--- src/rtl/pulse_period_meter.sv ---
// Measures the clk-cycle spacing between rising edges of pulse_in and flags a timeout
// after MAX_PERIOD cycles without an edge. Define PPM_SYNC_EN to add a 2-flop input synchronizer.
module pulse_period_meter #(
    parameter int W          = 16,
    parameter int MAX_PERIOD = 1000
) (
    input  logic         clk,
    input  logic         rst,
    input  logic         en,
    input  logic         pulse_in,
    output logic [W-1:0] period,
    output logic         period_valid,
    output logic         timeout,
    output logic         busy
);

    localparam logic [W-1:0] MAX_CNT = W'(MAX_PERIOD);

    typedef enum logic [1:0] {
        IDLE    = 2'd0,
        MEASURE = 2'd1,
        TIMEOUT = 2'd2
    } state_t;

    state_t       state_q, state_d;
    logic [W-1:0] cnt_q, cnt_d;
    logic [W-1:0] period_q, period_d;
    logic         valid_q, valid_d;
    logic         timeout_q, timeout_d;
    logic         busy_q, busy_d;
    logic         pulse_d_q, pulse_d_d;
    logic         pulse_s;
    logic         rise;

`ifdef PPM_SYNC_EN
    logic sync1_q, sync2_q;

    always_ff @(posedge clk or posedge rst) begin
        if (rst) begin
            sync1_q <= 1'b0;
            sync2_q <= 1'b0;
        end else begin
            sync1_q <= pulse_in;
            sync2_q <= sync1_q;
        end
    end

    assign pulse_s = sync2_q;
`else
    assign pulse_s = pulse_in;
`endif

    // Edge detect: the delay flop resets high so a level already high at reset release is not an edge.
    assign pulse_d_d = pulse_s;
    assign rise      = pulse_s & ~pulse_d_q;

    always_comb begin
        state_d   = state_q;
        cnt_d     = cnt_q;
        period_d  = period_q;
        valid_d   = 1'b0;
        timeout_d = timeout_q;

        if (!en) begin
            state_d   = IDLE;
            cnt_d     = '0;
            timeout_d = 1'b0;
        end else begin
            unique case (state_q)
                IDLE: begin
                    cnt_d     = '0;
                    timeout_d = 1'b0;
                    if (rise) begin
                        state_d = MEASURE;
                        cnt_d   = W'(1);
                    end
                end
                MEASURE: begin
                    // A rise coinciding with cnt==MAX_CNT still reports a period.
                    if (rise) begin
                        period_d = cnt_q;
                        valid_d  = 1'b1;
                        cnt_d    = W'(1);
                    end else if (cnt_q == MAX_CNT) begin
                        state_d   = TIMEOUT;
                        timeout_d = 1'b1;
                    end else begin
                        cnt_d = cnt_q + W'(1);
                    end
                end
                TIMEOUT: begin
                    timeout_d = 1'b1;
                    if (rise) begin
                        state_d   = MEASURE;
                        cnt_d     = W'(1);
                        timeout_d = 1'b0;
                    end
                end
                default: begin
                    state_d   = IDLE;
                    cnt_d     = '0;
                    timeout_d = 1'b0;
                end
            endcase
        end

        busy_d = (state_d != IDLE);
    end

    always_ff @(posedge clk or posedge rst) begin
        if (rst) begin
            state_q   <= IDLE;
            cnt_q     <= '0;
            period_q  <= '0;
            valid_q   <= 1'b0;
            timeout_q <= 1'b0;
            busy_q    <= 1'b0;
            pulse_d_q <= 1'b1;
        end else begin
            state_q   <= state_d;
            cnt_q     <= cnt_d;
            period_q  <= period_d;
            valid_q   <= valid_d;
            timeout_q <= timeout_d;
            busy_q    <= busy_d;
            pulse_d_q <= pulse_d_d;
        end
    end

    assign period       = period_q;
    assign period_valid = valid_q;
    assign timeout      = timeout_q;
    assign busy         = busy_q;

endmodule

--- config.mk ---
export PLATFORM = ihp-sg13g2
export DESIGN_NAME = pulse_period_meter
export DESIGN_NICKNAME = d
export VERILOG_FILES = /design/src/rtl/pulse_period_meter.sv
export SDC_FILE = /design/constraint.sdc
export NUM_CORES = 1
export LEC_CHECK = 0
export CORE_MARGIN = 20
export CORE_UTILIZATION = 50
export DETAILED_ROUTE_END_ITERATION = 8
export DONT_BUFFER_PORTS = 1
export PLACE_DENSITY = 0.71
export SETUP_SLACK_MARGIN = 0.2
export SYNTH_ARGS = -nofsm -noshare
export SYNTH_HDL_FRONTEND = slang
export SYNTH_SLANG_ARGS = --single-unit
--- constraint.sdc ---
create_clock -name clk -period 1.2 [get_ports clk]
set_clock_uncertainty 0.1 [all_clocks]
set_input_delay 0.3 -clock clk [delete_from_list [all_inputs] [get_ports clk]]
set_output_delay 0.3 -clock clk [all_outputs]
set_load 0.005 [all_outputs]
==> results of run 1 <==
[routing by layer]
layer / up-vias / routed length [µm]
Metal4: 0 / 349
Metal2: 689 / 3370
Metal1: 742 / -
Metal3: 62 / 2630
Metal5: - / 0
[area by class of cell]
cell class	instances	area [µm²]
fillers	265	1990
flip-flops and latches	38	1880
multi-input cells	113	1440
repair buffers	58	601
clock buffers	9	131
inverters	7	41.7
clock inverters	2	10.9
[sequential cells by signal, indices dropped and copies added (netlist names)]
signal / flops
cnt_q: 16
period: 16
state_q: 2
busy: 1
period_valid: 1
pulse_d_q: 1
timeout: 1
[cells in the mapped netlist (all sizes together)]
cell     n  share of area
dfrbpq  38           0.56
mux2    24           0.13
nor2    11          0.026
and2    10          0.027
nand2    9          0.020
nor3     9          0.025
o21ai    9          0.025
nor4     8          0.033
buf      7          0.024
inv      7          0.012
a21o     6          0.023
nand4    5          0.016
nand3    4          0.011
a21oi    3         0.0082
nand2b   3         0.0082
and3     2         0.0077
or2      2         0.0055
a22oi    1         0.0033
and4     1         0.0044
nand3b   1         0.0038
nor2b    1         0.0027
or3      1         0.0044
or4      1         0.0049
xnor2    1         0.0044
xor2     1         0.0044
[final timing paths]
path,cells past startpoint,endpoint,from
worst min-delay path,1,period[0],rst
min in group clk,3,timeout,en
max in group asynchronous,3,cnt_q[9],rst
worst max-delay path,6,cnt_q[4],state_q[1]
worst min register to register,1,period[3],period[3]
worst max register to register,6,cnt_q[4],state_q[1]
[cell families after synthesis]
group | Yosys count | synth area share
xor+xnor | 2 | 0.00880
buf+inv | 14 | 0.0352
compound gates | 19 | 0.0594
mux | 24 | 0.132
simple gates | 68 | 0.201
flops | 38 | 0.564
[power by group]
part	internal [mW]	total, mW	switching (mW)
registers	1.73	1.74	0.00845
logic	0.0463	0.0996	0.0532
clock network	0.279	0.555	0.276
total	2.06	2.39	0.337
[metrics by stage]
step                      instance area (µm²)  cells  TNS (ns)  utilization  hold WS [ns]
final                                    4100    227         0        0.673         0.146
after global routing                     4100    227         0        0.673         0.119
after CTS                                3950    219         0        0.648        0.0104
after detailed placement                 3530    191   -0.0212        0.579         0.231
after global placement                   3530    191         0        0.579         0.229
after floorplan                          3320    165    -0.335            -         0.199
[timing repair]
item                       4_1_cts  5_1_grt
pin swaps                       20       13
setup endpoints to repair       35       35
gates cloned                     0        0
hold buffers                     0        1
resized for setup               27       16
hold endpoints to repair         0        1
setup buffers                   17        7
[cells in the final DEF, fill, tap and decap left out, types with 2 or more instances in the layout]
cell       n
mux2_1    24
buf_8      8
nor3_1     3
nor4_2     8
or2_1      2
nand2_1    8
nand2b_1   3
nor3_2     6
nor2_1     9
nand4_1    5
buf_2     10
dfrbpq_1  30
and2_1     9
dfrbpq_2   8
nand3_1    4
inv_1      7
a21oi_1    2
inv_2      2
buf_1     36
a21o_1     6
buf_4     12
nor2_2     2
o21ai_1    9
==> results.yml, run 1 <==
routing:
  dr.pass1.iters: 4
  drtIter0Drc: 88
  wire_per_inst_um: 27.9
  vias: 1493
  ant_nets: 0
  vias_per_cell: 6.58
  drt_wl_total_um: 6340
  drt_drc_violations_left: 0
clock_tree:
  cts_tree: "built"
  clk_pin_slew_ns: 0.04
  clk_latency_ns: 0.22
  clockRootBuffer: "buf_4"
  clock_sinks: 38
  cts_made_buffers: 9
  htreeDepth: 3
  cts.path.max_buffers: 2
sta:
  drv_fanout: 0
  fin_crit_ns: 1.12
  fin_crit_sh: 0.931
  rsz0062_at_grt: "true"
  tightest_slew_ns: 0.221
  max_freq_mhz: 895
  hold_viol_final: 0
  timing.final.max_slew_violations: 0
  setup_viol: 0
  slew_headroom: 0.912
  final.setup.worst_slack_ns: 0.0827
die:
  die_w_um: 121
  tap_cells: 0
  start_util: 0.541
  coreArea_um2: 6100
  io_pins: 23
  rows: 20
  design.die.area_um2: 14700
  die_y_um: 121
global_route:
  grt_antenna_before_repair: 0
  top_usage_layer: "Metal2"
  use_metal4: 0.000329
  grt_max_degree: 9
  grt_pass1_wl_um: 9880
  grtUsagemetal3: 0.0932
  grt_usage: 0.0628
  gr-total-overflow: 0
  grt_pass1_vias: 1480
  grtUsagemetal2: 0.167
place:
  gp_congestion: 0.478
  port_buffers: 0
  pre_cts_ws_ns: -0.0148
  hpwl_um: 4300
yosys:
  synth-seq-cells: 38
  syn-cell-area_um2: 3300
  yosys_warnings: 1
  syn-num-nets: 169
  yosysSeqAreaShare: 0.564
  synth_cell_types: 30
  syn_inst: 165
  postSynthAreaPerCell_um2: 20.0
run_status:
  status: "completed"
pwr:
  ir_drop_mv: 4.73
  power_mw: 2.39
  power_leakage_nw: 154
  power.density_nw_per_um2: 584
critical_path:
  crit_arrival_ns: 1.13
  crit_slowest_cell: "dfrbpq_2"
  reg2reg_setup_slack_ns: 0.08
  cp.required_ns: 1.21
  worstPathMaxFanout: 7
  critPathMaxStageDelay_ns: 0.20
  cpLargestDelayFamily: "simple AND/OR/NAND/NOR gates"
  crit_type: "register to register"
  start_kind: "register"
  cpMostUsedCell: "a21o_1"
  path_cells: "nand3b_1 -> buf_2 -> buf_8 -> nor2_2 -> a21o_1 -> a21o_1"
  end_kind: "register"
  cp_num_buf_inv: 2
flow_run:
  cap_violations: 0
cells_and_area:
  antenna_cells: 0
  drive_gt1_frac: 0.273
  area_growth_pct: 24.3
  fin_nets: 231
worst_hold_path:
  hold_path_class: "input pin to async pin"
Power figures use the tool's default switching activity.
==> inputs of run 2 (changes only) <==
CAP_MARGIN = 20   (was default)
CTS_BUF_LIST = sg13g2_buf_16   (was default)
==> run 2 against run 1 <==
Effect of this change: sequential cell count unchanged; power grew 40%; via count is 0.67% higher; fmax decreased by 1.3%; critical path type unchanged; largest cell class unchanged.
==> results.yml, run 2 (synthesis gave the netlist of run 1 again) <==
critical_path:
  r2r-end: "state_q[0]"
  crit_type: "register to register"
  rr_worst_depth: 5
  worstPathMaxFanout: 6
  crit_slowest_cell: "nor4_2"
  path_cells: "and4_1 -> nand2_2 -> nor4_2 -> buf_1 -> o21ai_1"
  end_kind: "register"
  cp.required_ns: 1.14
  crit_arrival_ns: 1.07
  critPathMaxStageDelay_ns: 0.21
  start_kind: "register"
  crit_start: "cnt_q[6]"
  reg2reg_setup_slack_ns: 0.07
  r2r_start: "cnt_q[6]"
routing:
  drtIter0Drc: 91
  vias: 1503
  wire_per_inst_um: 29.3
  drt_drc_violations_left: 0
  drt_wl_total_um: 6620
  vias_per_cell: 6.65
  dr.pass1.iters: 4
  ant_nets: 0
sta:
  fin_crit_ns: 1.13
  hold_viol_final: 0
  final.setup.worst_slack_ns: 0.0681
  drv_fanout: 0
  fin_crit_sh: 0.943
  timing.final.max_slew_violations: 0
  slew_headroom: 0.910
  max_freq_mhz: 883
  tightest_slew_ns: 0.227
  rsz0062_at_grt: "true"
  setup_viol: 0
cells_and_area:
  antenna_cells: 0
  layout_commonest_cell: "buf_1"
  fin_nets: 230
  fillers: 243
  final_cell_mix: "buf_1, dfrbpq_1, mux2_1"
  drive_gt1_frac: 0.274
  area_growth_pct: 33.4
  utilization: 0.722
clock_tree:
  cts.path.max_buffers: 2
  clk_latency_ns: 0.16
  clk_pin_slew_ns: 0.02
  htreeDepth: 3
  cts_made_buffers: 9
  cts_hold_buf: 0
  clock_sinks: 38
  cts_tree: "built"
  clockRootBuffer: "buf_16"
run_status:
  status: "completed"
global_route:
  grt_pass1_vias: 1481
  top_usage_layer: "Metal2"
  gr-total-overflow: 0
  grt_antenna_before_repair: 0
  grt_pass1_wl_um: 10200
  grtUsagemetal2: 0.176
  grtUsagemetal3: 0.0897
  grt_max_degree: 9
  use_metal4: 0.00329
  grt_usage: 0.0644
die:
  io_pins: 23
  coreArea_um2: 6100
  start_util: 0.541
  tap_cells: 0
  rows: 20
  die_w_um: 121
  die_y_um: 121
  design.die.area_um2: 14700
flow_run:
  cap_violations: 0
pwr:
  power.density_nw_per_um2: 761
  power_mw: 3.35
  ir_drop_mv: 4.85
  power_leakage_nw: 146
worst_hold_path:
  hold_start: "pulse_in"
  holdPathEnd: "pulse_d_q"
  hold_path_class: "input pin to register"
  hold_path_depth: 1
place:
  port_buffers: 0
  hpwl_um: 4300
  pre_cts_ws_ns: -0.0148
  gp_congestion: 0.478
## run 2: repair_timing
item / in CTS / in global routing
setup endpoints to repair: 35 / 35
gates resized for setup: 25 / 17
pin swaps: 21 / 14
setup buffers: 19 / 5
## run 2: area by class of cell
class / instances / area [µm²] / area share
clock buffer: 9 / 408 / 0.0927
clock inverter: 2 / 10.9 / 0.00247
inverter: 7 / 39.9 / 0.00907
multi-input combinational: 113 / 1450 / 0.330
sequential: 38 / 1870 / 0.426
timing repair buffer: 57 / 615 / 0.140
## run 2: worst max-delay path by stage
| stage | end | depth (start not counted) |
|---|---|---|
| final | state_q[0] | 5 |
| after global placement | cnt_q[8] | 6 |
| after CTS | cnt_q[5] | 6 |
| after global routing | state_q[0] | 5 |
| after floorplan | cnt_q[4] | 6 |
| after detailed placement | cnt_q[8] | 6 |
## run 2: per-stage QoR
step	cells	hold slack, ns	area, µm²	TNS, ns
5_1_grt	226	0.0946	4400	0
2_1_floorplan	165	0.199	3320	-0.335
3_5_place_dp	191	0.231	3530	-0.0212
3_3_place_gp	191	0.229	3530	0
4_1_cts	221	0.0857	4230	0
6_report	226	0.0908	4400	0
## run 2: report_power, final
part | switching [mW] | internal, mW
Combinational | 0.0550 | 0.0474
Clock | 0.407 | 1.09
Sequential | 0.00952 | 1.74
Total | 0.471 | 2.88
## run 2: layer usage
layer,wire (µm),up-vias
Metal1,-,743
Metal2,3590,691
Metal3,2610,69
Metal4,422,0
Metal5,0,-
## run 2: worst max-delay path, delay by kind of cell, from the launching register on
kind | cells | cell delay, ns
flip-flops | 1 | 0.19
buffers and inverters | 1 | 0.13
AO/OA/AOI/OAI | 1 | 0.06
AND/OR/NAND/NOR | 3 | 0.52
==> inputs of run 3 (changes only) <==
--- a/constraint.sdc
+++ b/constraint.sdc
@@ -4,2 +4,2 @@
 set_output_delay 0.3 -clock clk [all_outputs]
-set_load 0.005 [all_outputs]
+set_load 0.02 [all_outputs]
==> run 3 against run 2 <==
Effect of this change: fmax decreased by 0.44%; count of clock-buffer cells in the layout is the same; worst hold slack hardly changed; critical path depth unchanged; utilization shrank 0.48 points; design area fell by 0.66%; via count grew 0.80%; sequential cell count stayed put; critical path type unchanged; first-iteration DRC count is 9.9% lower.
==> results.yml, run 3 (synthesis gave the netlist of run 1 again) <==
worst_hold_path:
  hold_path_class: "input pin to register"
  holdPathEnd: "pulse_d_q"
  hold_start: "pulse_in"
  hold_path_depth: 1
global_route:
  grt_pass1_vias: 1512
  grt_max_degree: 9
  grt_antenna_before_repair: 0
  gr-total-overflow: 0
  grt_pass1_wl_um: 9660
  grt_usage: 0.0605
critical_path:
  cp.required_ns: 1.14
  r2r-end: "cnt_q[14]"
  reg2reg_setup_slack_ns: 0.06
  crit_arrival_ns: 1.08
  rr_worst_depth: 5
  start_kind: "register"
  crit_type: "register to register"
  worstPathMaxFanout: 4
  r2r_start: "cnt_q[8]"
  end_kind: "register"
die:
  io_pins: 23
  coreArea_um2: 6100
  die_y_um: 121
  tap_cells: 0
  start_util: 0.541
  die_w_um: 121
  rows: 20
  design.die.area_um2: 14700
clock_tree:
  cts_made_buffers: 9
  clk_latency_ns: 0.16
  cts.path.max_buffers: 2
  clk_pin_slew_ns: 0.02
  cts_tree: "built"
  htreeDepth: 3
  clock_sinks: 38
  clockRootBuffer: "buf_16"
  cts_hold_buf: 0
flow_run:
  cap_violations: 0
cells_and_area:
  fin_nets: 234
  antenna_cells: 0
  final_cell_mix: "buf_1, dfrbpq_1, mux2_1, buf_2, and2_1"
  area_growth_pct: 32.5
  utilization: 0.717
  layout_commonest_cell: "buf_1"
  drive_gt1_frac: 0.274
routing:
  vias: 1515
  drt_wl_total_um: 6240
  ant_nets: 0
  drt_drc_violations_left: 0
  dr.pass1.iters: 4
  wire_per_inst_um: 27.1
  drtIter0Drc: 82
  vias_per_cell: 6.59
place:
  port_buffers: 0
  pre_cts_ws_ns: 0.0101
  hpwl_um: 4230
  gp_congestion: 0.478
pwr:
  power_leakage_nw: 146
  combPwrFrac: 0.028
  p_int_mw: 2.87
  power.density_nw_per_um2: 765
  power_mw: 3.34
  p_switching_mw: 0.471
  ir_drop_mv: 5.72
  swShare: 0.141
  pwr-share-clk: 0.447
  p_seq_frac: 0.524
sta:
  slew_headroom: 0.906
  tightest_slew_ns: 0.234
  timing.final.max_slew_violations: 0
  fin_crit_ns: 1.14
  rsz0062_at_grt: "true"
  max_freq_mhz: 880
  setup_viol: 0
  hold_viol_final: 0
  drv_fanout: 0
  final.setup.worst_slack_ns: 0.0631
  fin_crit_sh: 0.947
run_status:
  status: "completed"
-- run 3: changes by cell type in the layout (fill, tap and decap cells not counted), moves of 2 or more --
cell / delta
buf_2: +3
buf_8: -2
buf_4: +2
buf_1: +2
nand2_1: +2
nand2_2: -2
-- run 3: repair_timing --
action | in CTS | in global routing
pin swaps | 25 | 11
setup buffers | 19 | 10
setup endpoints to repair | 35 | 35
gates resized for setup | 31 | 8
-- run 3: area by class of cell --
type                            count  area [µm²]
Timing Repair Buffer               61         593
Inverter                            7        39.9
Clock inverter                      2        10.9
Clock buffer                        9         408
Sequential cell                    38        1880
Fill cell                         250        1720
Multi-Input combinational cell    113        1440
-- run 3: worst max path at each step --
stage / start / cells after the start / end / slack, ns
3_3_place_gp: en / 6 / cnt_q[8] / 0.03
5_1_grt: cnt_q[8] / 5 / cnt_q[14] / 0.03
2_1_floorplan: pulse_in / 6 / cnt_q[4] / -0.06
3_5_place_dp: en / 6 / cnt_q[8] / 0.01
4_1_cts: cnt_q[8] / 5 / state_q[0] / 0.12
6_report: cnt_q[8] / 5 / cnt_q[14] / 0.06
-- run 3: stage by stage --
stage | area (µm²) | TNS, ns | instances | hold WS (ns)
5_1_grt | 4370 | 0 | 230 | 0.0947
3_3_place_gp | 3530 | 0 | 190 | 0.236
2_1_floorplan | 3320 | -0.336 | 165 | 0.199
6_report | 4370 | 0 | 230 | 0.0912
3_5_place_dp | 3530 | 0 | 190 | 0.240
4_1_cts | 4240 | 0 | 220 | 0.0860
-- run 3: critical path: stages, from the launching register on --
cell      delay [ns]
dfrbpq_1        0.18
and4_1          0.18
nand2_2         0.10
buf_4           0.11
nor4_2          0.15
mux2_1          0.19
-- run 3: power groups by stage --
| stage | Sequential, mW | Clock [mW] | Combinational, mW |
|---|---|---|---|
| after floorplan | 1.76 | 0 | 0.0509 |
| after global placement | 1.76 | 0 | 0.0724 |
| after detailed placement | 1.76 | 0 | 0.0762 |
| after CTS | 1.75 | 1.52 | 0.0927 |
| after global routing | 1.76 | 1.57 | 0.103 |
| final | 1.75 | 1.50 | 0.0950 |
-- run 3: routing by layer --
metal / track usage / wire length, µm / up-vias
Metal1: - / - / 749
Metal2: 0.162 / 3430 / 723
Metal3: 0.0887 / 2600 / 43
Metal4: 0.000329 / 206 / 0
Metal5: 0 / 0 / -
